This run uses the ASAP7 PDK with modified .lib files. The gates' delay, capacitance and power values were changed, so the results differ from those of the original ASAP7. The other PDK files (.lef, .gds, wire RC) are unchanged.

`config.mk`:
```
export PLATFORM = asap7
export DESIGN_NAME = mem_march_tester_flat
export DESIGN_NICKNAME = d
export VERILOG_FILES = /design/src/rtl/mem_march_tester_if.sv /design/src/rtl/mem_march_tester.sv /design/src/flat_wrapper.sv
export SDC_FILE = /design/constraint.sdc
export NUM_CORES = 1
export LEC_CHECK = 0
export BUFFER_PORTS_ARGS = -buffer_cell BUFx2_ASAP7_75t_R
export CAP_MARGIN = 30
export CORE_UTILIZATION = 40
export CORNER = WC
export CTS_CLUSTER_SIZE = 16
export DETAILED_ROUTE_END_ITERATION = 12
export GPL_TIMING_DRIVEN = 1
export HOLD_SLACK_MARGIN = 2.0
export PLACE_DENSITY = 0.65
export SLEW_MARGIN = 20
export SYNTH_ARGS = -nofsm -noshare
export SYNTH_HDL_FRONTEND = slang
export SYNTH_SLANG_ARGS = --single-unit
export WC_NLDM_LIB_FILES = /design/modified/asap7sc7p5t_AO_RVT_SS_nldm_211120.lib /design/modified/asap7sc7p5t_INVBUF_RVT_SS_nldm_220122.lib /design/modified/asap7sc7p5t_OA_RVT_SS_nldm_211120.lib /design/modified/asap7sc7p5t_SIMPLE_RVT_SS_nldm_211120.lib /design/modified/asap7sc7p5t_SEQ_RVT_SS_nldm_220123.lib
```
`constraint.sdc`:
```
# times in ps, capacitances in fF
create_clock -name clk -period 880 [get_ports clk]
set_input_delay 44 -clock clk [delete_from_list [all_inputs] [get_ports clk]]
set_output_delay 44 -clock clk [all_outputs]
set_load 5 [all_outputs]
```
`src/rtl/mem_march_tester_if.sv`:
```
// Memory-side bus between the march tester (master) and the single-port sync RAM (slave).
// Ports: mem_addr, mem_wdata, mem_we toward the RAM; mem_rdata (registered, 1-cycle) back.
interface mem_march_tester_if #(
    parameter int DATA_WIDTH = 8,
    parameter int ADDR_WIDTH = 8
);
    logic [ADDR_WIDTH-1:0] mem_addr;
    logic [DATA_WIDTH-1:0] mem_wdata;
    logic                  mem_we;
    logic [DATA_WIDTH-1:0] mem_rdata;

    modport master (
        output mem_addr,
        output mem_wdata,
        output mem_we,
        input  mem_rdata
    );

    modport slave (
        input  mem_addr,
        input  mem_wdata,
        input  mem_we,
        output mem_rdata
    );
endinterface

```
`src/rtl/mem_march_tester.sv`:
```
// March C- style BIST controller for a single-port sync RAM with 1-cycle read latency.
// Ports: clk, rst (async, active-high), start, bg_pattern; bus (master modport: mem_addr,
// mem_wdata, mem_we out, mem_rdata in); status busy, done, pass, fail_valid, fail_addr,
// err_count. Optional macro MARCH_STOP_ON_FAIL_EN ends the run at the first mismatch.
module mem_march_tester #(
    parameter int DATA_WIDTH = 8,
    parameter int ADDR_WIDTH = 8,
    parameter int MEM_DEPTH  = 256,
    parameter int ERR_W      = 16
) (
    input  logic                   clk,
    input  logic                   rst,
    input  logic                   start,
    input  logic [DATA_WIDTH-1:0]  bg_pattern,
    mem_march_tester_if.master     bus,
    output logic                   busy,
    output logic                   done,
    output logic                   pass,
    output logic                   fail_valid,
    output logic [ADDR_WIDTH-1:0]  fail_addr,
    output logic [ERR_W-1:0]       err_count
);
    typedef enum logic [3:0] {
        IDLE, W0, E1_RD, E1_WR, E2_RD, E2_WR, E3_RD, E3_CHK, DONE
    } state_t;

    localparam logic [ADDR_WIDTH-1:0] LAST = ADDR_WIDTH'(MEM_DEPTH - 1);

    state_t                r_state, w_state_n;
    logic [ADDR_WIDTH-1:0] r_cnt, w_cnt_n;
    logic [DATA_WIDTH-1:0] r_p, w_p_n;
    logic [ERR_W-1:0]      r_err, w_err_n;
    logic                  r_fv, w_fv_n;
    logic [ADDR_WIDTH-1:0] r_fa, w_fa_n;

    logic                  w_we;
    logic                  w_cmp;
    logic [DATA_WIDTH-1:0] w_exp;
    logic                  w_mis;

    // Memory side decodes from registered state only.
    assign w_we = (r_state == W0) || (r_state == E1_WR) || (r_state == E2_WR);
    assign bus.mem_we    = w_we;
    assign bus.mem_addr  = r_cnt;
    assign bus.mem_wdata = (r_state == E1_WR) ? ~r_p : (w_we ? r_p : '0);

    // Read data for the address issued in the *_RD cycle arrives in the following cycle.
    assign w_cmp = (r_state == E1_WR) || (r_state == E2_WR) || (r_state == E3_CHK);
    assign w_exp = (r_state == E2_WR) ? ~r_p : r_p;
    assign w_mis = w_cmp && (bus.mem_rdata != w_exp);

    assign busy       = (r_state != IDLE) && (r_state != DONE);
    assign done       = (r_state == DONE);
    assign pass       = done && (r_err == '0);
    assign fail_valid = r_fv;
    assign fail_addr  = r_fa;
    assign err_count  = r_err;

    always_ff @(posedge clk or posedge rst) begin
        if (rst) begin
            r_state <= IDLE;
            r_cnt   <= '0;
            r_p     <= '0;
            r_err   <= '0;
            r_fv    <= 1'b0;
            r_fa    <= '0;
        end else begin
            r_state <= w_state_n;
            r_cnt   <= w_cnt_n;
            r_p     <= w_p_n;
            r_err   <= w_err_n;
            r_fv    <= w_fv_n;
            r_fa    <= w_fa_n;
        end
    end

    always_comb begin
        w_state_n = r_state;
        w_cnt_n   = r_cnt;
        w_p_n     = r_p;
        w_err_n   = r_err;
        w_fv_n    = r_fv;
        w_fa_n    = r_fa;

        if (w_mis) begin
            if (r_err != '1) w_err_n = r_err + 1'b1;
            if (!r_fv) begin
                w_fv_n = 1'b1;
                w_fa_n = r_cnt;
            end
        end

        unique case (r_state)
            IDLE, DONE: begin
                if (start) begin
                    w_state_n = W0;
                    w_cnt_n   = '0;
                    w_p_n     = bg_pattern;
                    w_err_n   = '0;
                    w_fv_n    = 1'b0;
                    w_fa_n    = '0;
                end
            end
            W0: begin
                if (r_cnt == LAST) begin
                    w_cnt_n   = '0;
                    w_state_n = E1_RD;
                end else begin
                    w_cnt_n = r_cnt + 1'b1;
                end
            end
            E1_RD: w_state_n = E1_WR;
            E1_WR: begin
                if (r_cnt == LAST) begin
                    w_cnt_n   = LAST;
                    w_state_n = E2_RD;
                end else begin
                    w_cnt_n   = r_cnt + 1'b1;
                    w_state_n = E1_RD;
                end
            end
            E2_RD: w_state_n = E2_WR;
            E2_WR: begin
                // Descending element stops at 0 rather than wrapping.
                if (r_cnt == '0) begin
                    w_state_n = E3_RD;
                end else begin
                    w_cnt_n   = r_cnt - 1'b1;
                    w_state_n = E2_RD;
                end
            end
            E3_RD: w_state_n = E3_CHK;
            E3_CHK: begin
                if (r_cnt == LAST) begin
                    w_state_n = DONE;
                end else begin
                    w_cnt_n   = r_cnt + 1'b1;
                    w_state_n = E3_RD;
                end
            end
            default: w_state_n = IDLE;
        endcase

`ifdef MARCH_STOP_ON_FAIL_EN
        if (w_mis) w_state_n = DONE;
`else
        // Full march always runs to completion.
`endif
    end
endmodule

```
`src/flat_wrapper.sv`:
```
// flat-port wrapper written by rule: the top's interface ports become plain ports
module mem_march_tester_flat 
#(
    parameter int DATA_WIDTH = 8,
    parameter int ADDR_WIDTH = 8,
    parameter int MEM_DEPTH  = 256,
    parameter int ERR_W      = 16
)
  (clk, rst, start, bg_pattern, busy, done, pass, fail_valid, fail_addr, err_count, bus_mem_addr, bus_mem_wdata, bus_mem_we, bus_mem_rdata);
  mem_march_tester_if #(.DATA_WIDTH(DATA_WIDTH), .ADDR_WIDTH(ADDR_WIDTH)) bus_i ();
  input  logic clk;
  input  logic rst;
  input  logic start;
  input  logic [DATA_WIDTH-1:0] bg_pattern;
  output logic busy;
  output logic done;
  output logic pass;
  output logic fail_valid;
  output logic [ADDR_WIDTH-1:0] fail_addr;
  output logic [ERR_W-1:0] err_count;
  output wire logic [$bits(bus_i.mem_addr)-1:0] bus_mem_addr;
  output wire logic [$bits(bus_i.mem_wdata)-1:0] bus_mem_wdata;
  output wire logic [$bits(bus_i.mem_we)-1:0] bus_mem_we;
  input wire logic [$bits(bus_i.mem_rdata)-1:0] bus_mem_rdata;
  assign bus_mem_addr = bus_i.mem_addr;
  assign bus_mem_wdata = bus_i.mem_wdata;
  assign bus_mem_we = bus_i.mem_we;
  assign bus_i.mem_rdata = bus_mem_rdata;
  mem_march_tester #(.DATA_WIDTH(DATA_WIDTH), .ADDR_WIDTH(ADDR_WIDTH), .MEM_DEPTH(MEM_DEPTH), .ERR_W(ERR_W)) u_core (.clk(clk), .rst(rst), .start(start), .bg_pattern(bg_pattern), .bus(bus_i), .busy(busy), .done(done), .pass(pass), .fail_valid(fail_valid), .fail_addr(fail_addr), .err_count(err_count));
endmodule
```
`asap7_excerpts/config.mk`:
```
# From asap7/config.mk (excerpt)
# A value set with ?= is a default, which the design's own settings replace.
export DONT_USE_CELLS          = *x1p*_ASAP7* *xp*_ASAP7*
export DONT_USE_CELLS          += SDF* ICG*
export IO_PLACER_H             ?= M4
export IO_PLACER_V             ?= M5
export PLACE_DENSITY ?= 0.60
export MIN_ROUTING_LAYER       ?= M2
export MIN_CLK_ROUTING_LAYER   ?= M4
export MAX_ROUTING_LAYER       ?= M7
```
`asap7_excerpts/tech.lef`:
```
# From asap7/lef/asap7_tech_1x_201209.lef (excerpt)
LAYER M1
  TYPE ROUTING ;
  DIRECTION VERTICAL ;
  PITCH 0.036 ;
  WIDTH 0.018 ;
END M1
LAYER M2
  TYPE ROUTING ;
  DIRECTION HORIZONTAL ;
  WIDTH 0.018 ;
  PITCH 0.045 0.036 ;
END M2
LAYER M3
  TYPE ROUTING ;
  DIRECTION VERTICAL ;
  PITCH 0.036 ;
  WIDTH 0.018 ;
END M3
LAYER M4
  TYPE ROUTING ;
  DIRECTION HORIZONTAL ;
  PITCH 0.048 ;
  WIDTH 0.024 ;
END M4
LAYER M5
  TYPE ROUTING ;
  DIRECTION VERTICAL ;
  PITCH 0.048 ;
  WIDTH 0.024 ;
END M5
LAYER M6
  TYPE ROUTING ;
  DIRECTION HORIZONTAL ;
  PITCH 0.064 ;
  WIDTH 0.032 ;
END M6
LAYER M7
  TYPE ROUTING ;
  DIRECTION VERTICAL ;
  PITCH 0.064 ;
  WIDTH 0.032 ;
  TYPE ROUTING ;
  DIRECTION VERTICAL ;
END M7
# From asap7/lef/asap7sc7p5t_28_R_1x_220121a.lef (excerpt)
SITE asap7sc7p5t
  CLASS CORE ;
  SIZE 0.054 BY 0.270 ;
END asap7sc7p5t
```
`asap7_excerpts/setRC.tcl`:
```
# From asap7/setRC.tcl (excerpt)
# Resistance in kohm and capacitance in fF, per um of wire. Final timing uses extracted values instead.
set_layer_rc -layer M2 -resistance 4.62311E-02 -capacitance 1.84542E-01
set_layer_rc -layer M3 -resistance 3.63251E-02 -capacitance 1.53955E-01
set_layer_rc -layer M4 -resistance 2.03083E-02 -capacitance 1.89434E-01
set_layer_rc -layer M5 -resistance 1.93005E-02 -capacitance 1.71593E-01
set_layer_rc -layer M6 -resistance 1.18619E-02 -capacitance 1.76146E-01
set_layer_rc -layer M7 -resistance 1.25311E-02 -capacitance 1.47030E-01
set_wire_rc -signal -resistance 3.23151E-02 -capacitance 1.73323E-01
set_wire_rc -clock -resistance 5.13971E-02 -capacitance 1.44549E-01
```
`asap7_excerpts/modified/cells.lib`:
```
/* modified .lib (not the original values) */
/* Excerpt of the modified library that the flow read. It holds, for a selection of cell families,
   the type with the most instances after synthesis of run 1. Some cells of the worst setup path
   after layout of run 1 are included. Delay tables are given for some arcs of that path, cut to the
   rows and columns near its slews and loads. Of an arc's conditions, only those that set its delay
   on the path are kept. Further tables are examples, with their first few index points only. Units
   and nominal conditions, the same in each file, are given once. Everything else is left out. */
/* /design/modified/asap7sc7p5t_AO_RVT_SS_nldm_211120.lib (modified) */
library (asap7sc7p5t_AO_RVT_SS_nldm_211120) {
  delay_model : table_lookup;
  capacitive_load_unit (1,ff);
  leakage_power_unit : "1pW";
  time_unit : "1ps";
  voltage_unit : "1V";
  input_threshold_pct_fall : 50;
  input_threshold_pct_rise : 50;
  nom_voltage : 0.63;
  output_threshold_pct_fall : 50;
  output_threshold_pct_rise : 50;
  slew_lower_threshold_pct_fall : 10;
  slew_lower_threshold_pct_rise : 10;
  slew_upper_threshold_pct_fall : 90;
  slew_upper_threshold_pct_rise : 90;
  lu_table_template (delay_template_7x7_x1) {
    variable_1 : input_net_transition;
    variable_2 : total_output_net_capacitance;
  }
  cell (AO21x1_ASAP7_75t_R) {
    area : 0.08748;
    leakage_power () {
      value : 3845.32;
    }
    pin (Y) {
      direction : output;
      function : "(A1 * A2) + (B)";
      max_capacitance : 46.08;
    }
    pin (A1) {
      direction : input;
      capacitance : 0.545376;
    }
    pin (A2) {
      direction : input;
      capacitance : 0.559947;
    }
    pin (B) {
      direction : input;
      capacitance : 0.560889;
    }
  }
  cell (AO31x2_ASAP7_75t_R) {
    area : 0.23328;
    pin (Y) {
      direction : output;
      function : "(A1 * A2 * A3) + (B)";
      max_capacitance : 92.16;
      timing () {
        related_pin : "A3";
        timing_sense : positive_unate;
        timing_type : combinational;
        cell_rise (delay_template_7x7_x1) {
          index_1 ("40, 80");
          index_2 ("11.52, 23.04");
          values ( \
            "104.601, 158.001", \
            "113.704, 167.276" \
          );
        }
      }
    }
    pin (A1) {
      direction : input;
      capacitance : 1.08634;
    }
    pin (A2) {
      direction : input;
      capacitance : 1.00934;
    }
    pin (A3) {
      direction : input;
      capacitance : 0.999455;
    }
    pin (B) {
      direction : input;
      capacitance : 0.910773;
    }
  }
}
/* /design/modified/asap7sc7p5t_INVBUF_RVT_SS_nldm_220122.lib (modified) */
library (asap7sc7p5t_INVBUF_RVT_SS_nldm_211120) {
  lu_table_template (delay_template_7x7_x1) {
    variable_1 : input_net_transition;
    variable_2 : total_output_net_capacitance;
  }
  power_lut_template (power_template_7x7_x1) {
    variable_1 : input_transition_time;
    variable_2 : total_output_net_capacitance;
  }
  cell (BUFx2_ASAP7_75t_R) {
    area : 0.0729;
    leakage_power () {
      value : 2187.64;
    }
    pin (Y) {
      direction : output;
      function : "A";
      max_capacitance : 92.16;
      internal_power () {
        related_pin : "A";
        rise_power (power_template_7x7_x1) {
          index_1 ("5, 10, 20");
          index_2 ("1.44, 2.88, 5.76");
          values ( \
            "0.113655, 0.118832, 0.122883", \
            "0.112084, 0.117087, 0.121182", \
            "0.108627, 0.112867, 0.117189" \
          );
        }
      }
    }
    pin (A) {
      direction : input;
      capacitance : 0.592605;
    }
  }
  cell (BUFx6f_ASAP7_75t_R) {
    area : 0.1458;
    pin (Y) {
      direction : output;
      function : "A";
      max_capacitance : 184.32;
      timing () {
        related_pin : "A";
        timing_sense : positive_unate;
        timing_type : combinational;
        cell_rise (delay_template_7x7_x1) {
          index_1 ("80, 160, 320");
          index_2 ("11.52, 23.04");
          values ( \
            "51.1632, 63.5247", \
            "64.3709, 76.7716", \
            "82.4133, 94.9655" \
          );
        }
      }
    }
    pin (A) {
      direction : input;
      capacitance : 1.30951;
    }
  }
  cell (INVx1_ASAP7_75t_R) {
    area : 0.04374;
    leakage_power () {
      value : 1301.17;
    }
    pin (Y) {
      direction : output;
      function : "!A";
      max_capacitance : 46.08;
      timing () {
        related_pin : "A";
        timing_sense : negative_unate;
        timing_type : combinational;
        cell_rise (delay_template_7x7_x1) {
          index_1 ("5, 10, 20");
          index_2 ("0.72, 1.44, 2.88");
          values ( \
            "9.93603, 14.6233, 23.8787", \
            "11.7055, 16.4251, 25.6911", \
            "15.21, 20.0288, 29.3156" \
          );
        }
      }
    }
    pin (A) {
      direction : input;
      capacitance : 0.538252;
    }
  }
}
/* /design/modified/asap7sc7p5t_OA_RVT_SS_nldm_211120.lib (modified) */
library (asap7sc7p5t_OA_RVT_SS_nldm_211120) {
  lu_table_template (delay_template_7x7_x1) {
    variable_1 : input_net_transition;
    variable_2 : total_output_net_capacitance;
  }
  power_lut_template (power_template_7x7_x1) {
    variable_1 : input_transition_time;
    variable_2 : total_output_net_capacitance;
  }
  cell (OAI21x1_ASAP7_75t_R) {
    area : 0.11664;
    leakage_power () {
      value : 2997.46;
    }
    pin (Y) {
      direction : output;
      function : "(!A1 * !A2) + (!B)";
      max_capacitance : 46.08;
      timing () {
        related_pin : "A1";
        timing_sense : negative_unate;
        timing_type : combinational;
        cell_rise (delay_template_7x7_x1) {
          index_1 ("5, 10, 20");
          index_2 ("0.72, 1.44");
          values ( \
            "20.8547, 27.3079", \
            "22.8016, 29.2241", \
            "26.9768, 33.4155" \
          );
        }
      }
      internal_power () {
        related_pin : "B";
        when : "(!A1 * A2)";
        rise_power (power_template_7x7_x1) {
          index_1 ("5, 10");
          index_2 ("0.72, 1.44, 2.88");
          values ( \
            "0.223869, 0.22667, 0.229128", \
            "0.21989, 0.222685, 0.226648" \
          );
        }
      }
    }
    pin (A1) {
      direction : input;
      capacitance : 0.843157;
    }
    pin (A2) {
      direction : input;
      capacitance : 0.716981;
    }
    pin (B) {
      direction : input;
      capacitance : 0.957399;
    }
  }
}
/* /design/modified/asap7sc7p5t_SIMPLE_RVT_SS_nldm_211120.lib (modified) */
library (asap7sc7p5t_SIMPLE_RVT_SS_nldm_211120) {
  lu_table_template (delay_template_7x7_x1) {
    variable_1 : input_net_transition;
    variable_2 : total_output_net_capacitance;
  }
  cell (AND4x1_ASAP7_75t_R) {
    area : 0.10206;
    leakage_power () {
      value : 3458.5;
    }
    pin (Y) {
      direction : output;
      function : "(A * B * C * D)";
      max_capacitance : 46.08;
      timing () {
        related_pin : "B";
        timing_sense : positive_unate;
        timing_type : combinational;
        cell_rise (delay_template_7x7_x1) {
          index_1 ("10, 20, 40");
          index_2 ("0.72, 1.44");
          values ( \
            "55.0659, 63.556", \
            "57.9328, 66.5054", \
            "64.1606, 72.5358" \
          );
        }
      }
    }
    pin (A) {
      direction : input;
      capacitance : 0.613898;
    }
    pin (B) {
      direction : input;
      capacitance : 0.567145;
    }
    pin (C) {
      direction : input;
      capacitance : 0.563113;
    }
    pin (D) {
      direction : input;
      capacitance : 0.584394;
    }
  }
  cell (AND5x1_ASAP7_75t_R) {
    area : 0.11664;
    pin (Y) {
      direction : output;
      function : "(A * B * C * D * E)";
      max_capacitance : 368.64;
      timing () {
        related_pin : "E";
        timing_sense : positive_unate;
        timing_type : combinational;
        cell_rise (delay_template_7x7_x1) {
          index_1 ("40, 80, 160, 320");
          index_2 ("5.76, 11.52");
          values ( \
            "127.548, 176.68", \
            "134.648, 183.795", \
            "145.358, 195.006", \
            "160.937, 210.993" \
          );
        }
      }
    }
    pin (A) {
      direction : input;
      capacitance : 0.533937;
    }
    pin (B) {
      direction : input;
      capacitance : 0.480725;
    }
    pin (C) {
      direction : input;
      capacitance : 0.479256;
    }
    pin (D) {
      direction : input;
      capacitance : 0.478936;
    }
    pin (E) {
      direction : input;
      capacitance : 0.521138;
    }
  }
  cell (NAND2x1_ASAP7_75t_R) {
    area : 0.08748;
    leakage_power () {
      value : 2233.58;
    }
    pin (Y) {
      direction : output;
      function : "(!A) + (!B)";
      max_capacitance : 46.08;
      timing () {
        related_pin : "A";
        timing_sense : negative_unate;
        timing_type : combinational;
        cell_rise (delay_template_7x7_x1) {
          index_1 ("5, 10, 20");
          index_2 ("0.72, 1.44, 2.88");
          values ( \
            "16.7568, 22.0701, 32.4729", \
            "18.5974, 23.9564, 34.4023", \
            "22.5576, 27.8841, 38.3304" \
          );
        }
      }
    }
    pin (A) {
      direction : input;
      capacitance : 0.906401;
    }
    pin (B) {
      direction : input;
      capacitance : 0.905955;
    }
  }
  cell (NOR2x1_ASAP7_75t_R) {
    area : 0.08748;
    leakage_power () {
      value : 2502.18;
    }
    pin (Y) {
      direction : output;
      function : "(!A * !B)";
      max_capacitance : 46.08;
      timing () {
        related_pin : "A";
        timing_sense : negative_unate;
        timing_type : combinational;
        cell_rise (delay_template_7x7_x1) {
          index_1 ("5, 10");
          index_2 ("0.72, 1.44, 2.88");
          values ( \
            "19.5226, 26.0327, 38.9109", \
            "21.8075, 28.366, 41.2971" \
          );
        }
      }
    }
    pin (A) {
      direction : input;
      capacitance : 1.06243;
    }
    pin (B) {
      direction : input;
      capacitance : 1.07989;
    }
  }
  cell (OR3x1_ASAP7_75t_R) {
    area : 0.08748;
    leakage_power () {
      value : 2884.18;
    }
    pin (Y) {
      direction : output;
      function : "(A) + (B) + (C)";
      max_capacitance : 46.08;
      timing () {
        related_pin : "A";
        timing_sense : positive_unate;
        timing_type : combinational;
        cell_rise (delay_template_7x7_x1) {
          index_1 ("40, 80, 160");
          index_2 ("0.72, 1.44, 2.88");
          values ( \
            "36.1308, 42.0764, 53.5152", \
            "44.9019, 50.9569, 62.4272", \
            "56.5789, 62.8337, 74.3474" \
          );
        }
      }
    }
    pin (A) {
      direction : input;
      capacitance : 0.466802;
    }
    pin (B) {
      direction : input;
      capacitance : 0.434268;
    }
    pin (C) {
      direction : input;
      capacitance : 0.43471;
    }
  }
  cell (TIEHIx1_ASAP7_75t_R) {
    area : 0.04374;
    leakage_power () {
      value : 1.39936;
    }
    pin (H) {
      direction : output;
      function : "1";
    }
  }
  cell (XNOR2x1_ASAP7_75t_R) {
    area : 0.17496;
    pin (Y) {
      direction : output;
      function : "(A * B) + (!A * !B)";
      max_capacitance : 46.08;
      timing () {
        related_pin : "A";
        timing_sense : positive_unate;
        timing_type : combinational;
        when : "B";
        cell_rise (delay_template_7x7_x1) {
          index_1 ("80, 160, 320");
          index_2 ("1.44, 2.88");
          values ( \
            "89.8198, 99.6985", \
            "114.168, 124.316", \
            "147.901, 159.141" \
          );
        }
      }
    }
    pin (A) {
      direction : input;
      capacitance : 1.616;
    }
    pin (B) {
      direction : input;
      capacitance : 1.62623;
    }
  }
  cell (XNOR2x2_ASAP7_75t_R) {
    area : 0.16038;
    leakage_power () {
      value : 5313.54;
    }
    pin (Y) {
      direction : output;
      function : "(A * B) + (!A * !B)";
      max_capacitance : 92.16;
    }
    pin (A) {
      direction : input;
      capacitance : 1.04654;
    }
    pin (B) {
      direction : input;
      capacitance : 0.996198;
    }
  }
}
/* /design/modified/asap7sc7p5t_SEQ_RVT_SS_nldm_220123.lib (modified) */
library (asap7sc7p5t_SEQ_RVT_SS_nldm_220123) {
  lu_table_template (delay_template_7x7) {
    variable_1 : input_net_transition;
    variable_2 : total_output_net_capacitance;
  }
  power_lut_template (passive_power_template_7x1) {
    variable_1 : input_transition_time;
  }
  cell (DFFASRHQNx1_ASAP7_75t_R) {
    area : 0.37908;
    leakage_power () {
      value : 6166.76;
    }
    pin (QN) {
      direction : output;
      function : "IQN";
      max_capacitance : 46.08;
      timing () {
        related_pin : "CLK";
        timing_sense : non_unate;
        timing_type : rising_edge;
        cell_rise (delay_template_7x7) {
          index_1 ("20, 40, 80");
          index_2 ("2.88, 5.76");
          values ( \
            "126.204, 153.65", \
            "134.715, 162.171", \
            "148.124, 175.58" \
          );
        }
      }
    }
    pin (CLK) {
      direction : input;
      capacitance : 0.460021;
      internal_power () {
        when : "(!D * !RESETN * !SETN * !QN)";
        rise_power (passive_power_template_7x1) {
          index_1 ("5, 10");
          values ( \
            "0.2059, 0.204375" \
          );
        }
      }
    }
    pin (D) {
      direction : input;
      capacitance : 0.55948;
    }
    pin (RESETN) {
      direction : input;
      capacitance : 0.746267;
    }
    pin (SETN) {
      direction : input;
      capacitance : 1.08799;
    }
    ff (IQN,IQNN) {
      clear : "!SETN";
      clocked_on : "CLK";
      next_state : "!D";
      preset : "!RESETN";
    }
  }
}
```
(results with the modified .lib)
# Word level (Yosys, flattened, before mapping)
# Cells that the tools add are included.
[totals]
register_bits = 45
[op_classes]
n_bitwise = 1
reduce_logical = 16
n_mux = 26
eq_ne = 16
add_sub_neg = 3
[ops]
columns = ["operator", "count"]
rows = [
  ["two-way mux 8 bit", 12],
  ["two-way mux 16 bit", 4],
  ["one-hot mux 8 bit (5 select lines)", 1],
  ["one-hot mux 4 bit (8 select lines)", 1],
  ["adder 16 x 1 -> 16 bit (second input constant)", 1],
  ["== test 4 x 3 -> 1 bit (second input constant)", 4],
  ["logical NOT 16 bit", 1],
  ["!= test 16 bit (second input constant)", 1],
  ["two-way mux 4 bit", 3],
  ["adder 8 x 1 -> 8 bit (second input constant)", 1],
  ["== test 4 x 2 -> 1 bit (second input constant)", 2],
  ["== test 8 bit (second input constant)", 1],
  ["logical NOT 8 bit", 1],
  ["!= test 2 bit (second input constant)", 4],
  ["!= test 8 bit", 1],
  ["NOT 8 bit", 1],
  ["subtractor 8 x 1 -> 8 bit (second input constant)", 1],
  ["nonzero test 5 bit", 1],
  ["== test 4 x 1 -> 1 bit (second input constant)", 1],
  ["== test 4 bit (second input constant)", 1],
  ["logical NOT 4 bit", 1],
  ["logical OR 1 bit", 4],
  ["!= test 4 bit (second input constant)", 1],
  ["AND reduction 2 bit", 2],
  ["other kinds (7)", 11],
]

# Logic depth before layout (Yosys ltp)
# Gate-level depths: netlist of run 1.
[depth]
word_depth = 7
ltp_mapped = 10
depth_no_buf = 6

# Least setup slack after synthesis of run 1
# No wires, ideal clock.
[synth_timing]
path_kind = "reg-to-reg"
start = "register u_core.r_p[6]"
end = "register u_core.r_fa[0] (netlist: u_core.fail_addr[0])"
path_stages_with_launch = 9
setup_slack_ps = 232.3
path_buffers = 2
t_arrival_ps = 596.6
t_required_ps = 828.9
cell_sequence = "DFFASRHQNx1 XNOR2x1 AND5x1 AO32x1 AO31x2 BUFx3 BUFx4f OAI21x1 AOI21x1"
[synth_between]
elab_chain_cells = 7
[synth_lines]
columns = ["element", "line_no", "rtl"]
rows = [
  ["start, declared", "mem_march_tester.sv:31", "logic [DATA_WIDTH-1:0] r_p, w_p_n;"],
  ["start signal, assigned", "mem_march_tester.sv:70", "r_p <= w_p_n;"],
  ["NOT 8 bit", "mem_march_tester.sv:49", "assign w_exp = (r_state == E2_WR) ? ~r_p : r_p;"],
  ["two-way mux 8 bit (*)", "mem_march_tester.sv:49", ""],
  ["!= test 8 bit (*)", "mem_march_tester.sv:50", "assign w_mis = w_cmp && (bus.mem_rdata != w_exp);"],
  ["logical AND 1 bit (*)", "mem_march_tester.sv:50", ""],
  ["two-way mux 8 bit (*)", "mem_march_tester.sv:85", "if (w_mis) begin"],
  ["two-way mux 8 bit", "mem_march_tester.sv:95", "if (start) begin"],
  ["two-way mux 8 bit (*)", "mem_march_tester.sv:93", "unique case (r_state)"],
  ["via u_core.w_fa_n[0]", "mem_march_tester.sv:34", "logic [ADDR_WIDTH-1:0] r_fa, w_fa_n;"],
  ["end signal, assigned", "mem_march_tester.sv:73", "r_fa <= w_fa_n;"],
  ["end, declared", "mem_march_tester.sv:34", ""],
]
# Mark *: on every way through the listed nets, which the timed path passes. The rest lies on a longest branch.
# A chain may end at the register's enable or synchronous reset.

# Final worst setup path of run 1
[layout_timing]
start = "register u_core.r_p[6]"
end = "register u_core.r_err[11] (netlist: u_core.err_count[11])"
[layout_between]
elab_chain_cells = 7
[layout_lines]
columns = ["element", "line_no", "rtl"]
rows = [
  ["NOT 8 bit", "mem_march_tester.sv:49", ""],
  ["two-way mux 8 bit (*)", "mem_march_tester.sv:49", ""],
  ["!= test 8 bit (*)", "mem_march_tester.sv:50", ""],
  ["logical AND 1 bit (*)", "mem_march_tester.sv:50", ""],
  ["two-way mux 16 bit (*)", "mem_march_tester.sv:85", ""],
  ["two-way mux 16 bit", "mem_march_tester.sv:95", ""],
  ["two-way mux 16 bit (*)", "mem_march_tester.sv:93", ""],
  ["via u_core.w_err_n[11]", "mem_march_tester.sv:32", "logic [ERR_W-1:0] r_err, w_err_n;"],
  ["end signal, assigned", "mem_march_tester.sv:71", "r_err <= w_err_n;"],
  ["end, declared", "mem_march_tester.sv:32", ""],
]
# Marks and branches as above.

# Cells and area after synthesis of run 1, for the excerpt's cell types
[synth_cell_usage]
columns = ["cell_type", "count", "area_um2"]
rows = [
  ["INVx1", 48, 2.100],
  ["DFFASRHQNx1", 45, 17.059],
  ["BUFx2", 39, 2.843],
  ["NAND2x1", 26, 2.274],
  ["AO21x1", 24, 2.100],
  ["OAI21x1", 23, 2.683],
  ["OR3x1", 18, 1.575],
  ["NOR2x1", 14, 1.225],
  ["AND4x1", 9, 0.919],
  ["BUFx6f", 5, 0.729],
  ["XNOR2x2", 4, 0.642],
  ["AND5x1", 3, 0.350],
  ["XNOR2x1", 2, 0.350],
  ["AO31x2", 1, 0.233],
  ["TIEHIx1", 1, 0.044],
  ["types not in the excerpt (22)", 120, 13.909],
  ["total", 382, 49.033],
]

# Worst setup path after layout of run 1, arc by arc
# Extracted parasitics: loads include the wires, and delays are computed at the effective capacitance, not at the whole load.
[layout_launch]
path_kind = "reg-to-reg"
launch_clk_at_ps = 82.4
[layout_path_arcs]
columns = ["cell_type", "arc", "edges", "input_wire_delay_ps", "in_slew_ps", "load_cap_fF", "cell_delay_ps", "t_out_ps"]
rows = [
  ["DFFASRHQNx1", "CLK -> QN", "rise -> rise", 0.0, 40.2, 4.58, 150.9, 233.3],
  ["XNOR2x1", "A -> Y", "rise -> rise", 0.3, 108.4, 1.56, 99.2, 332.8],
  ["AND5x1", "E -> Y", "rise -> rise", 0.2, 93.1, 0.51, 91.5, 424.4],
  ["AO32x1", "B1 -> Y", "rise -> rise", 0.0, 30.1, 1.17, 64.5, 488.9],
  ["AO31x2", "A3 -> Y", "rise -> rise", 0.1, 40.3, 16.73, 127.1, 616.1],
  ["BUFx6f", "A -> Y", "rise -> rise", 1.4, 190.0, 13.52, 69.1, 686.6],
  ["OR3x1", "A -> Y", "rise -> rise", 0.7, 42.7, 1.07, 39.6, 726.9],
  ["AND4x1", "B -> Y", "rise -> rise", 0.1, 27.5, 0.63, 59.1, 786.1],
]
[layout_path_end]
t_arrival_ps = 786.1
t_required_ps = 925.7
setup_slack_ps = 139.6

(results with the modified .lib)
==> impl_metrics.csv, run 1 <==
group,metric,value,unit
global_route,grt_pass1_wl,1.67,mm
critical_path,cp_max_fo,19,
hold_path,worstHoldPathType,"input pin to flip-flop",
cts,cts_tree,"built",
logic_synthesis,synth_compound_area_share,27.4,%
power_and_ir_drop,power,0.299,mW
place,port_buffers,63,
routing,drtIter0Drc,134,
logic_synthesis,async_flop_share,100,%
sta,slew_viol_final,0,
logic_synthesis,synthSimpleGateAreaFrac,21.7,%
routing,firstDrtPassIters,4,
critical_path,critPathRequiredTime,926,ps
floorplan,coreArea,119,um2
critical_path,reg2reg_slack,140,ps
global_route,grt_overflow_total,0,
place,gp_congestion,0.502,
critical_path,crit_path_max_incr_delay,151,ps
logic_synthesis,synth_ff_type,"DFFASRHQNx1",
floorplan,dieArea,171,um2
logic_synthesis,yosysWarnings,1,
sta,max_freq,1350,MHz
cts,clkLatencyLatePin,83,ps
place,dp_slack,145,ps
global_route,use_m3,15.1,%
sta,worstMarginPinSlew,243,ps
routing,wl,1.02,mm
sta,rsz0062_at_grt,"no",
routing,drcViolationCount,0,
hold_path,hp-start,"bg_pattern[1]",
logic_synthesis,yosys-top-cells-count,"INVx1 (48), DFFASRHQNx1 (45), BUFx2 (39), NAND2x1 (26), AO21x1 (24)",
global_route,grt_max_degree,28,
cts,clock-sinks,45,
logic_synthesis,seq_area_frac_synth,34.8,%
critical_path,cp-start-kind,"flip-flop",
logic_synthesis,synth_xor_area_share,3.33,%
critical_path,path_cells,"XNOR2x1 > AND5x1 > AO32x1 > AO31x2 > BUFx6f > OR3x1 > AND4x1",
logic_synthesis,synthDistinctLibCells,37,
cts,htreeDepth,2,
sta,setup_viol,0,
cts,cts.clk_slew.worst_paths,40,ps
global_route,top_usage_layer,"M2",
routing,wire_per_inst,1.86,um
critical_path,crit_path_end_kind,"flip-flop",
logic_synthesis,synthTopCellsByArea,"DFFASRHQNx1 (35%), BUFx2 (5.8%), OAI21x1 (5.5%)",
sta,relSlewSlack,24.2,%
logic_synthesis,syn_area,49.0,um2
routing,via_count,3738,
routing,drtAntennaViolNets,0,
logic_synthesis,yosysTopAreaCellShare,34.8,%
logic_synthesis,synth.most_common_cell,"INVx1",
critical_path,path_class,"flip-flop to flip-flop",
sta,setup_tns,0,ps
sta,finalHoldViolations,0,
run_status,outcome,"finished clean",
routing,routed_via_density,6.83,
sta,final.setup.worst_slack,140,ps
cts,numCtsBuffers,5,
logic_synthesis,syn_inst,382,
finish,drive_gt1_share,33.8,%
logic_synthesis,avgSynthCellArea,0.128,um2
place,hpwl,752,um
sta,fin_crit,740,ps
floorplan,start_util,41.2,%
floorplan,die_w,13.1,um
critical_path,crit_slowest_cell,"DFFASRHQNx1",
logic_synthesis,synthAdderAreaFrac,0,%
global_route,grtUsageTotal,7.54,%
global_route,grtUsagem2,17.4,%
sta,worst_hold_slack,20.4,ps
power_and_ir_drop,ir_drop,2.06,mV
logic_synthesis,synth-seq-cells,45,
global_route,grt_pass1_vias,3438,
cts,cts_resized,0,
logic_synthesis,synth_comb_area_leader,"compound AO/OA/AOI/OAI gates",
finish,syn2layout_area_growth,14.5,%
critical_path,reg2reg_from,"u_core.r_p[6]$_DFFE_PP0P_",
critical_path,worstPathArrival,786,ps
global_route,use_m4,2.19,%
floorplan,die_h,13.1,um
cts,clockRootBuffer,"BUFx4",
floorplan,num_rows,40,
finish,nets,485,
logic_synthesis,synth.largest_area_cell,"DFFASRHQNx1",
finish,diodes,0,
floorplan,io_pins,64,
critical_path,startpoint,"u_core.r_p[6]$_DFFE_PP0P_",
sta,fin_skew,6.15,ps
power_and_ir_drop,power.leakage,1070,nW
sta,period_share,84.1,%
job,drv_cap,0,
cts,cts.path.max_buffers,2,
power_and_ir_drop,p_per_area,5340,mW/mm2
## critical path: cells and delay by family, from the launching register on
| kind | cells | cell delay [ps] |
|---|---|---|
| DFF | 1 | 151 |
| buffers and inverters | 1 | 69 |
| AOI/OAI and AO/OA | 2 | 192 |
| xor gates and xnor gates | 1 | 99 |
| and+or+nand+nor | 3 | 190 |
## metrics by stage
step | instance area [um2] | std cells | util [%]
2_1_floorplan | 51.0 | 426 | -
3_3_place_gp | 54.6 | 529 | 45.9
3_5_place_dp | 54.6 | 529 | 45.9
4_1_cts | 56.1 | 547 | 47.2
5_1_grt | 56.1 | 547 | 47.2
6_report | 56.1 | 547 | 47.2
## cell families after synthesis
logic type | count (synthesis)
AOI/OAI and AO/OA | 119
and+or+nand+nor | 109
buffers and inverters | 98
DFF | 45
xor gates and xnor gates | 10
other | 1
## path summary, 6_finish.rpt
kind / depth (start not counted) / endpoint
max: 7 / u_core.err_count[11]$_DFF_PP0_
min reg2reg: 1 / u_core.fail_addr[1]$_DFF_PP0_
min: 3 / u_core.r_p[1]$_DFFE_PP0P_
min in group asynchronous: 4 / u_core.err_count[7]$_DFF_PP0_
max reg2reg: 7 / u_core.err_count[11]$_DFF_PP0_
max in group asynchronous: 5 / u_core.err_count[15]$_DFF_PP0_
## routing by layer
layer | wire length (um) | part of all wire (%)
M6 | 0 | 0
M3 | 501 | 49
M7 | 0 | 0
M4 | 87 | 8.6
M5 | 34 | 3.3
M2 | 393 | 39
## registers in the layout (all words and copies together) (netlist names)
signal	count
u_core.bus.mem_addr	8
u_core.err_count	16
u_core.fail_addr	8
u_core.fail_valid	1
u_core.r_p	8
u_core.r_state	4
## layout make-up
class,count,area [um2]
fillers,662,62.9
multi-input cells,238,25.7
flip-flops and latches,45,17.1
repair buffers,83,6.12
well taps,80,2.33
inverters,48,2.11
tie cells,45,1.97
clock buffers,6,0.685
clock inverters,2,0.131
## cell usage in the layout (no fill, tap or decap), types with 6 or more instances in the layout
| master | count |
|---|---|
| AND4x1 | 9 |
| NOR2x1 | 14 |
| OA21x2 | 20 |
| AND2x2 | 6 |
| OR3x1 | 18 |
| DFFASRHQNx1 | 45 |
| AO21x1 | 24 |
| OAI21x1 | 23 |
| BUFx2 | 82 |
| OA211x2 | 15 |
| OR2x2 | 11 |
| TIEHIx1 | 45 |
| INVx1 | 48 |
| NAND2x1 | 26 |
| AO32x1 | 8 |
| AOI21x1 | 15 |
| AO221x1 | 8 |
| AND3x1 | 6 |
| OR5x1 | 6 |
## report_power, final
group / internal (mW) / leakage [nW] / total (mW) / switching, mW
logic: 0.0811 / 898 / 0.188 / 0.106
registers: 0.0631 / 155 / 0.0846 / 0.0213
clock network: 0.00999 / 16.7 / 0.0265 / 0.0165
total: 0.154 / 1070 / 0.299 / 0.144
## repair_timing
| action | in CTS | in global routing |
|---|---|---|
| endpoints found under the hold margin | 26 | 0 |
| setup buffers | 0 | 0 |
| hold buffers | 10 | 0 |
(Power assumes the default switching activity.)
==> inputs of run 2 (changes only) <==
- ABC_AREA: unset -> 1
- PLACE_DENSITY: 0.65 -> 0.64
- clock period: 880 -> 705 ps (I/O delays scaled with it)
(results with the modified .lib)
==> run 2 against run 1 <==
Register-to-register slack got worse by 88 ps. Die area rose by 11%. Sequential power grew 6.4%. Largest cell class unchanged. Largest power group unchanged. Sequential share of layout area down 4.5 points. Hold slack got worse by 10 ps. Sequential cell count is the same. Area after synthesis rose by 13%. Design area is 17% higher. Routed wire length grew 4.4%. Utilization up 1.2 points.
==> impl_metrics.csv, run 2 <==
group,metric,value,unit
sta,setup_viol,0,
cts,htreeDepth,2,
hold_path,worstHoldPathType,"input pin to flip-flop",
cts,cts_hold_buf,11,
sta,worst_hold_slack,10.1,ps
global_route,grt_pass1_wl,1.80,mm
place,gp_congestion,0.527,
power_and_ir_drop,swShare,53.4,%
run_status,outcome,"finished clean",
sta,period_share,92.7,%
power_and_ir_drop,pwr-share-clk,11.2,%
floorplan,coreArea,136,um2
global_route,grt_overflow_total,0,
critical_path,crit_path_end_kind,"flip-flop",
routing,drtAntennaViolNets,0,
cts,cts_resized,0,
floorplan,start_util,40.8,%
power_and_ir_drop,power_switching,0.200,mW
logic_synthesis,yosysTopAreaCellShare,30.7,%
logic_synthesis,seq_area_frac_synth,30.7,%
power_and_ir_drop,power.leakage,1210,nW
critical_path,cp-start-kind,"flip-flop",
cts,cts_setup_buffers,0,
sta,worstMarginPinSlew,209,ps
logic_synthesis,yosys-top-cells-count,"NAND2x1 (115), INVx1 (100), OAI21x1 (49), DFFASRHQNx1 (45), AOI21x1 (26)",
sta,fin_skew,6.80,ps
finish,nets,619,
power_and_ir_drop,p_int,0.174,mW
critical_path,path_class,"flip-flop to flip-flop",
routing,via_count,4021,
power_and_ir_drop,p_per_area,5700,mW/mm2
routing,routed_via_density,5.85,
power_and_ir_drop,seqPwrFrac,24.0,%
floorplan,dieArea,190,um2
logic_synthesis,synthDistinctLibCells,25,
finish,diodes,0,
routing,drtIter0Drc,44,
job,drv_cap,0,
cts,clock-sinks,45,
floorplan,die_h,13.8,um
logic_synthesis,syn_area,55.5,um2
sta,relSlewSlack,34.7,%
power_and_ir_drop,pwr-share-comb,64.8,%
logic_synthesis,syn_inst,483,
place,hpwl,843,um
sta,slew_viol_final,0,
finish,final_common_cell,"NAND2x1",
finish,drive_gt1_share,22.6,%
routing,wl,1.06,mm
cts,clockRootBuffer,"BUFx4",
cts,clkLatencyLatePin,85,ps
logic_synthesis,synth_ff_type,"DFFASRHQNx1",
finish,final_cell_mix,"NAND2x1 (115), INVx1 (98), BUFx2 (85)",
finish,syn2layout_area_growth,18.7,%
global_route,grt_pass1_vias,3951,
critical_path,crit_path_max_incr_delay,162,ps
logic_synthesis,yosysWarnings,1,
floorplan,num_rows,43,
logic_synthesis,synth.most_common_cell,"NAND2x1",
cts,cts_tree,"built",
finish,fin_util,48.4,%
cts,cts.clk_slew.worst_paths,42,ps
cts,cts.path.max_buffers,2,
logic_synthesis,synth-seq-cells,45,
logic_synthesis,synthTopCellsByArea,"DFFASRHQNx1 (31%), NAND2x1 (18%), OAI21x1 (10%)",
place,placed_area,63.9,um2
sta,rsz0062_at_grt,"no",
cts,numCtsBuffers,5,
logic_synthesis,synth.largest_area_cell,"DFFASRHQNx1",
routing,wire_per_inst,1.54,um
finish,postLayoutCellArea,65.9,um2
power_and_ir_drop,power,0.375,mW
global_route,grtUsageTotal,7.08,%
critical_path,critPathRequiredTime,757,ps
critical_path,crit_slowest_cell,"DFFASRHQNx1",
logic_synthesis,async_flop_share,100,%
critical_path,cp_max_fo,25,
finish,fill_cells,773,
floorplan,die_w,13.8,um
global_route,grt_max_degree,30,
routing,firstDrtPassIters,3,
sta,finalHoldViolations,0,
critical_path,path_cells,"NAND2x2 > INVx1 > NAND2x2 > NAND2x1 > NAND3x1 > INVx1 > NAND2x1 > OAI21x1 > BUFx3 > AOI21x1 > OAI21x1 > INVx2",
routing,drcViolationCount,0,
sta,fin_crit,654,ps
finish,largest_reg_flops,16,
sta,max_freq,1530,MHz
place,port_buffers,63,
power_and_ir_drop,ir_drop,1.99,mV
floorplan,io_pins,64,
sta,setup_tns,0,ps
logic_synthesis,avgSynthCellArea,0.115,um2
critical_path,worstPathArrival,706,ps
[run 2: cell types whose count changed after synthesis, sizes merged, moves of 11 or more]
cell / previous run / this run
NAND3: 0 / 21
AOI21: 15 / 26
OAI21: 23 / 49
OA21: 20 / 9
OA211: 15 / 0
BUF: 50 / 21
NAND2: 26 / 120
INV: 48 / 111
[run 2: cell families after synthesis]
family                    Yosys count  share of synthesized area (%)
and+or+nand+nor                   192                           34.0
buffers and inverters             132                           12.0
other                               1                         0.0788
AOI/OAI and AO/OA                 105                           20.9
xor gates and xnor gates            8                           2.31
DFF                                45                           30.7
[run 2: metrics by stage]
stage               std cells  setup WS (ps)
detailed placement        668           54.2
global placement          668           70.8
floorplan                 527           40.4
global route              687           16.7
finish                    687           51.3
CTS                       687           46.9
[run 2: area by class of cell]
type / instances / area [um2] / share of cell area, %
clock buffer: 6 / 0.948 / 1.44
clock inverter: 2 / 0.190 / 0.288
inverter: 111 / 5.04 / 7.66
multi-input combinational: 305 / 31.7 / 48.2
sequential: 45 / 17.1 / 25.9
tap: 86 / 2.51 / 3.81
tie: 45 / 1.97 / 2.99
timing repair buffer: 87 / 6.40 / 9.72
[run 2: final timing paths]
check | start | slack, ps | cells past startpoint | to
max | u_core.r_state[1]$_DFFE_PP0P_ | 51 | 12 | u_core.err_count[0]$_DFF_PP0_
max reg2reg | u_core.r_state[1]$_DFFE_PP0P_ | 51 | 12 | u_core.err_count[0]$_DFF_PP0_
min | bg_pattern[2] | 10 | 3 | u_core.r_p[2]$_DFFE_PP0P_
max in group asynchronous | rst | 517 | 5 | u_core.err_count[4]$_DFF_PP0_
min reg2reg | u_core.fail_addr[1]$_DFF_PP0_ | 125 | 3 | u_core.fail_addr[1]$_DFF_PP0_
min in group asynchronous | rst | 10 | 4 | u_core.bus.mem_addr[5]$_DFFE_PP0P_
[run 2: power groups by stage]
stage | Clock, mW | Combinational, mW | Sequential, mW
after floorplan | 0 | 0.216 | 0.0876
after detailed placement | 0 | 0.244 | 0.0917
after global placement | 0 | 0.242 | 0.0911
final | 0.0420 | 0.243 | 0.0900
after CTS | 0.0428 | 0.246 | 0.0902
after global routing | 0.0449 | 0.258 | 0.0917
[run 2: worst max-delay path: cells and delay by family (launching register included)]
family          cells  cell delay, ps
buf+inv             4             139
simple gates        5             197
compound gates      3             118
flops               1             162
[run 2: routing by layer]
layer	wire length, um	vias up	track usage (%)	share of wire, %
M7	0	-	0	0
M6	0	0	0	0
M5	32	0	1.86	3.0
M4	84	38	2.28	7.9
M3	524	173	14.4	49
M2	419	2144	15.9	39
M1	-	1666	-	-
==> inputs of run 3 (changes only) <==
- CORE_ASPECT_RATIO: unset -> 1.2
(results with the modified .lib)
==> run 3 against run 2 <==
Routed wire length is 1.1% higher. Sequential power hardly changed. Cell count is 1.0% higher. Fmax is 0.24% lower. Via count is 1.6% higher. Combinational power hardly changed. Hold slack worse by 0.57 ps. Clock-buffer cell count stayed put. Design area is 0.29% higher. First-iteration DRC count is 39% higher. Total power is 0.30% higher. Critical endpoint unchanged.
==> impl_metrics.csv, run 3 (same netlist as run 2, synthesis figures left out) <==
group,metric,value,unit
sta,max_freq,1530,MHz
routing,routed_via_density,5.89,
sta,fin_skew,6.87,ps
cts,cts.clk_slew.worst_paths,44,ps
floorplan,dieArea,190,um2
sta,setup_tns,0,ps
critical_path,r2r_cells,12,
power_and_ir_drop,ir_drop,1.97,mV
routing,via_count,4085,
sta,fin_crit,655,ps
cts,cts_tree,"built",
finish,fin_cells,694,
critical_path,crit_path_end_kind,"flip-flop",
sta,worst_hold_slack,9.54,ps
routing,firstDrtPassIters,4,
critical_path,cp_num_cells,12,
floorplan,io_pins,64,
critical_path,path_class,"flip-flop to flip-flop",
power_and_ir_drop,p_per_area,5700,mW/mm2
cts,cts_hold_buf,10,
routing,drtAntennaViolNets,0,
cts,clockRootBuffer,"BUFx4",
critical_path,crit_slowest_cell,"DFFASRHQNx1",
cts,cts_resized,0,
place,dp_slack,55.6,ps
critical_path,worstPathArrival,707,ps
global_route,grt_pass1_wl,1.85,mm
cts,cts_setup_buffers,0,
sta,slew_viol_final,0,
cts,numCtsBuffers,5,
routing,wl,1.07,mm
cts,cts.path.max_buffers,2,
run_status,outcome,"finished clean",
sta,finalHoldViolations,0,
routing,m2Wirelength,393,um
sta,rsz0062_at_grt,"no",
finish,final_common_cell,"NAND2x1",
global_route,grt_max_degree,26,
global_route,grtUsageTotal,7.23,%
floorplan,num_rows,47,
global_route,grt_overflow_total,0,
critical_path,critical-path-top-delay-family,"simple AND/OR/NAND/NOR gates",
finish,drive_gt1_share,22.5,%
power_and_ir_drop,power.leakage,1210,nW
critical_path,critPathRequiredTime,757,ps
cts,htreeDepth,2,
finish,final_cell_mix,"NAND2x1 (115), INVx1 (98), BUFx2 (84)",
finish,nets,618,
routing,wire_per_inst,1.55,um
finish,diodes,0,
global_route,grt_pass1_vias,4028,
floorplan,start_util,40.9,%
critical_path,reg2reg_slack,50,ps
finish,syn2layout_area_growth,19.1,%
routing,dr_wl_m4,77,um
finish,postLayoutCellArea,66.0,um2
place,gp_congestion,0.515,
place,port_buffers,63,
routing,drcViolationCount,0,
finish,fin_util,48.7,%
floorplan,die_h,14.9,um
critical_path,cp-start-kind,"flip-flop",
critical_path,crit_path_max_incr_delay,163,ps
floorplan,coreArea,136,um2
critical_path,worst-path-buf-inv,4,
job,drv_cap,0,
cts,clock-sinks,45,
floorplan,die_w,12.8,um
hold_path,worstHoldPathType,"input pin to flip-flop",
hold_path,hold_depth,3,
place,dp_cells,675,
power_and_ir_drop,power,0.376,mW
routing,drtIter0Drc,61,
cts,clkLatencyLatePin,85,ps
sta,relSlewSlack,32.3,%
sta,worstMarginPinSlew,217,ps
place,placed_area,64.1,um2
sta,final.setup.worst_slack,49.7,ps
sta,setup_viol,0,
sta,period_share,93.0,%
critical_path,cp_max_fo,25,
place,hpwl,858,um
critical_path,path_cells,"NAND2x2 > INVx1 > NAND2x2 > NAND2x1 > NAND3x1 > INVx1 > NAND2x1 > OAI21x1 > BUFx3 > AOI21x1 > OAI21x1 > INVx2",
finish,largest_reg_flops,16,
routing,route.m3.wl,570,um
[run 3: layout make-up]
class / instances / area [um2]
inverters: 111 / 5.04
flip-flops and latches: 45 / 17.1
well taps: 94 / 2.74
clock buffers: 6 / 0.948
repair buffers: 86 / 6.36
fillers: 780 / 69.6
multi-input cells: 305 / 31.7
tie cells: 45 / 1.97
clock inverters: 2 / 0.190
[run 3: worst register-to-register path, stage delays in order (launching register included)]
cell	delay, ps
DFFASRHQNx1	163
NAND2x2	60
INVx1	33
NAND2x2	56
NAND2x1	33
NAND3x1	31
INVx1	17
NAND2x1	20
OAI21x1	32
BUFx3	76
AOI21x1	48
OAI21x1	38
INVx2	16
[run 3: report_power, final]
group / switching (mW) / internal, mW
clock: 0.0229 / 0.0193
combinational: 0.156 / 0.0872
sequential: 0.0228 / 0.0670
total: 0.202 / 0.174
[run 3: routing by layer]
layer / share of wire, % / global-route usage, % / vias to the layer above
M7: 0 / 0 / -
M6: 0 / 0 / 0
M5: 2.9 / 1.71 / 0
M4: 7.2 / 2.05 / 37
M3: 53 / 15.9 / 172
M2: 37 / 15.3 / 2212
M1: - / - / 1664
[run 3: path summary, 6_finish.rpt]
kind | start | to
min reg2reg | u_core.err_count[15]$_DFF_PP0_ | u_core.err_count[15]$_DFF_PP0_
min | bg_pattern[3] | u_core.r_p[3]$_DFFE_PP0P_
max reg2reg | u_core.r_state[1]$_DFFE_PP0P_ | u_core.err_count[0]$_DFF_PP0_
min in group asynchronous | rst | u_core.err_count[0]$_DFF_PP0_
max in group asynchronous | rst | u_core.err_count[14]$_DFF_PP0_
max | u_core.r_state[1]$_DFFE_PP0P_ | u_core.err_count[0]$_DFF_PP0_
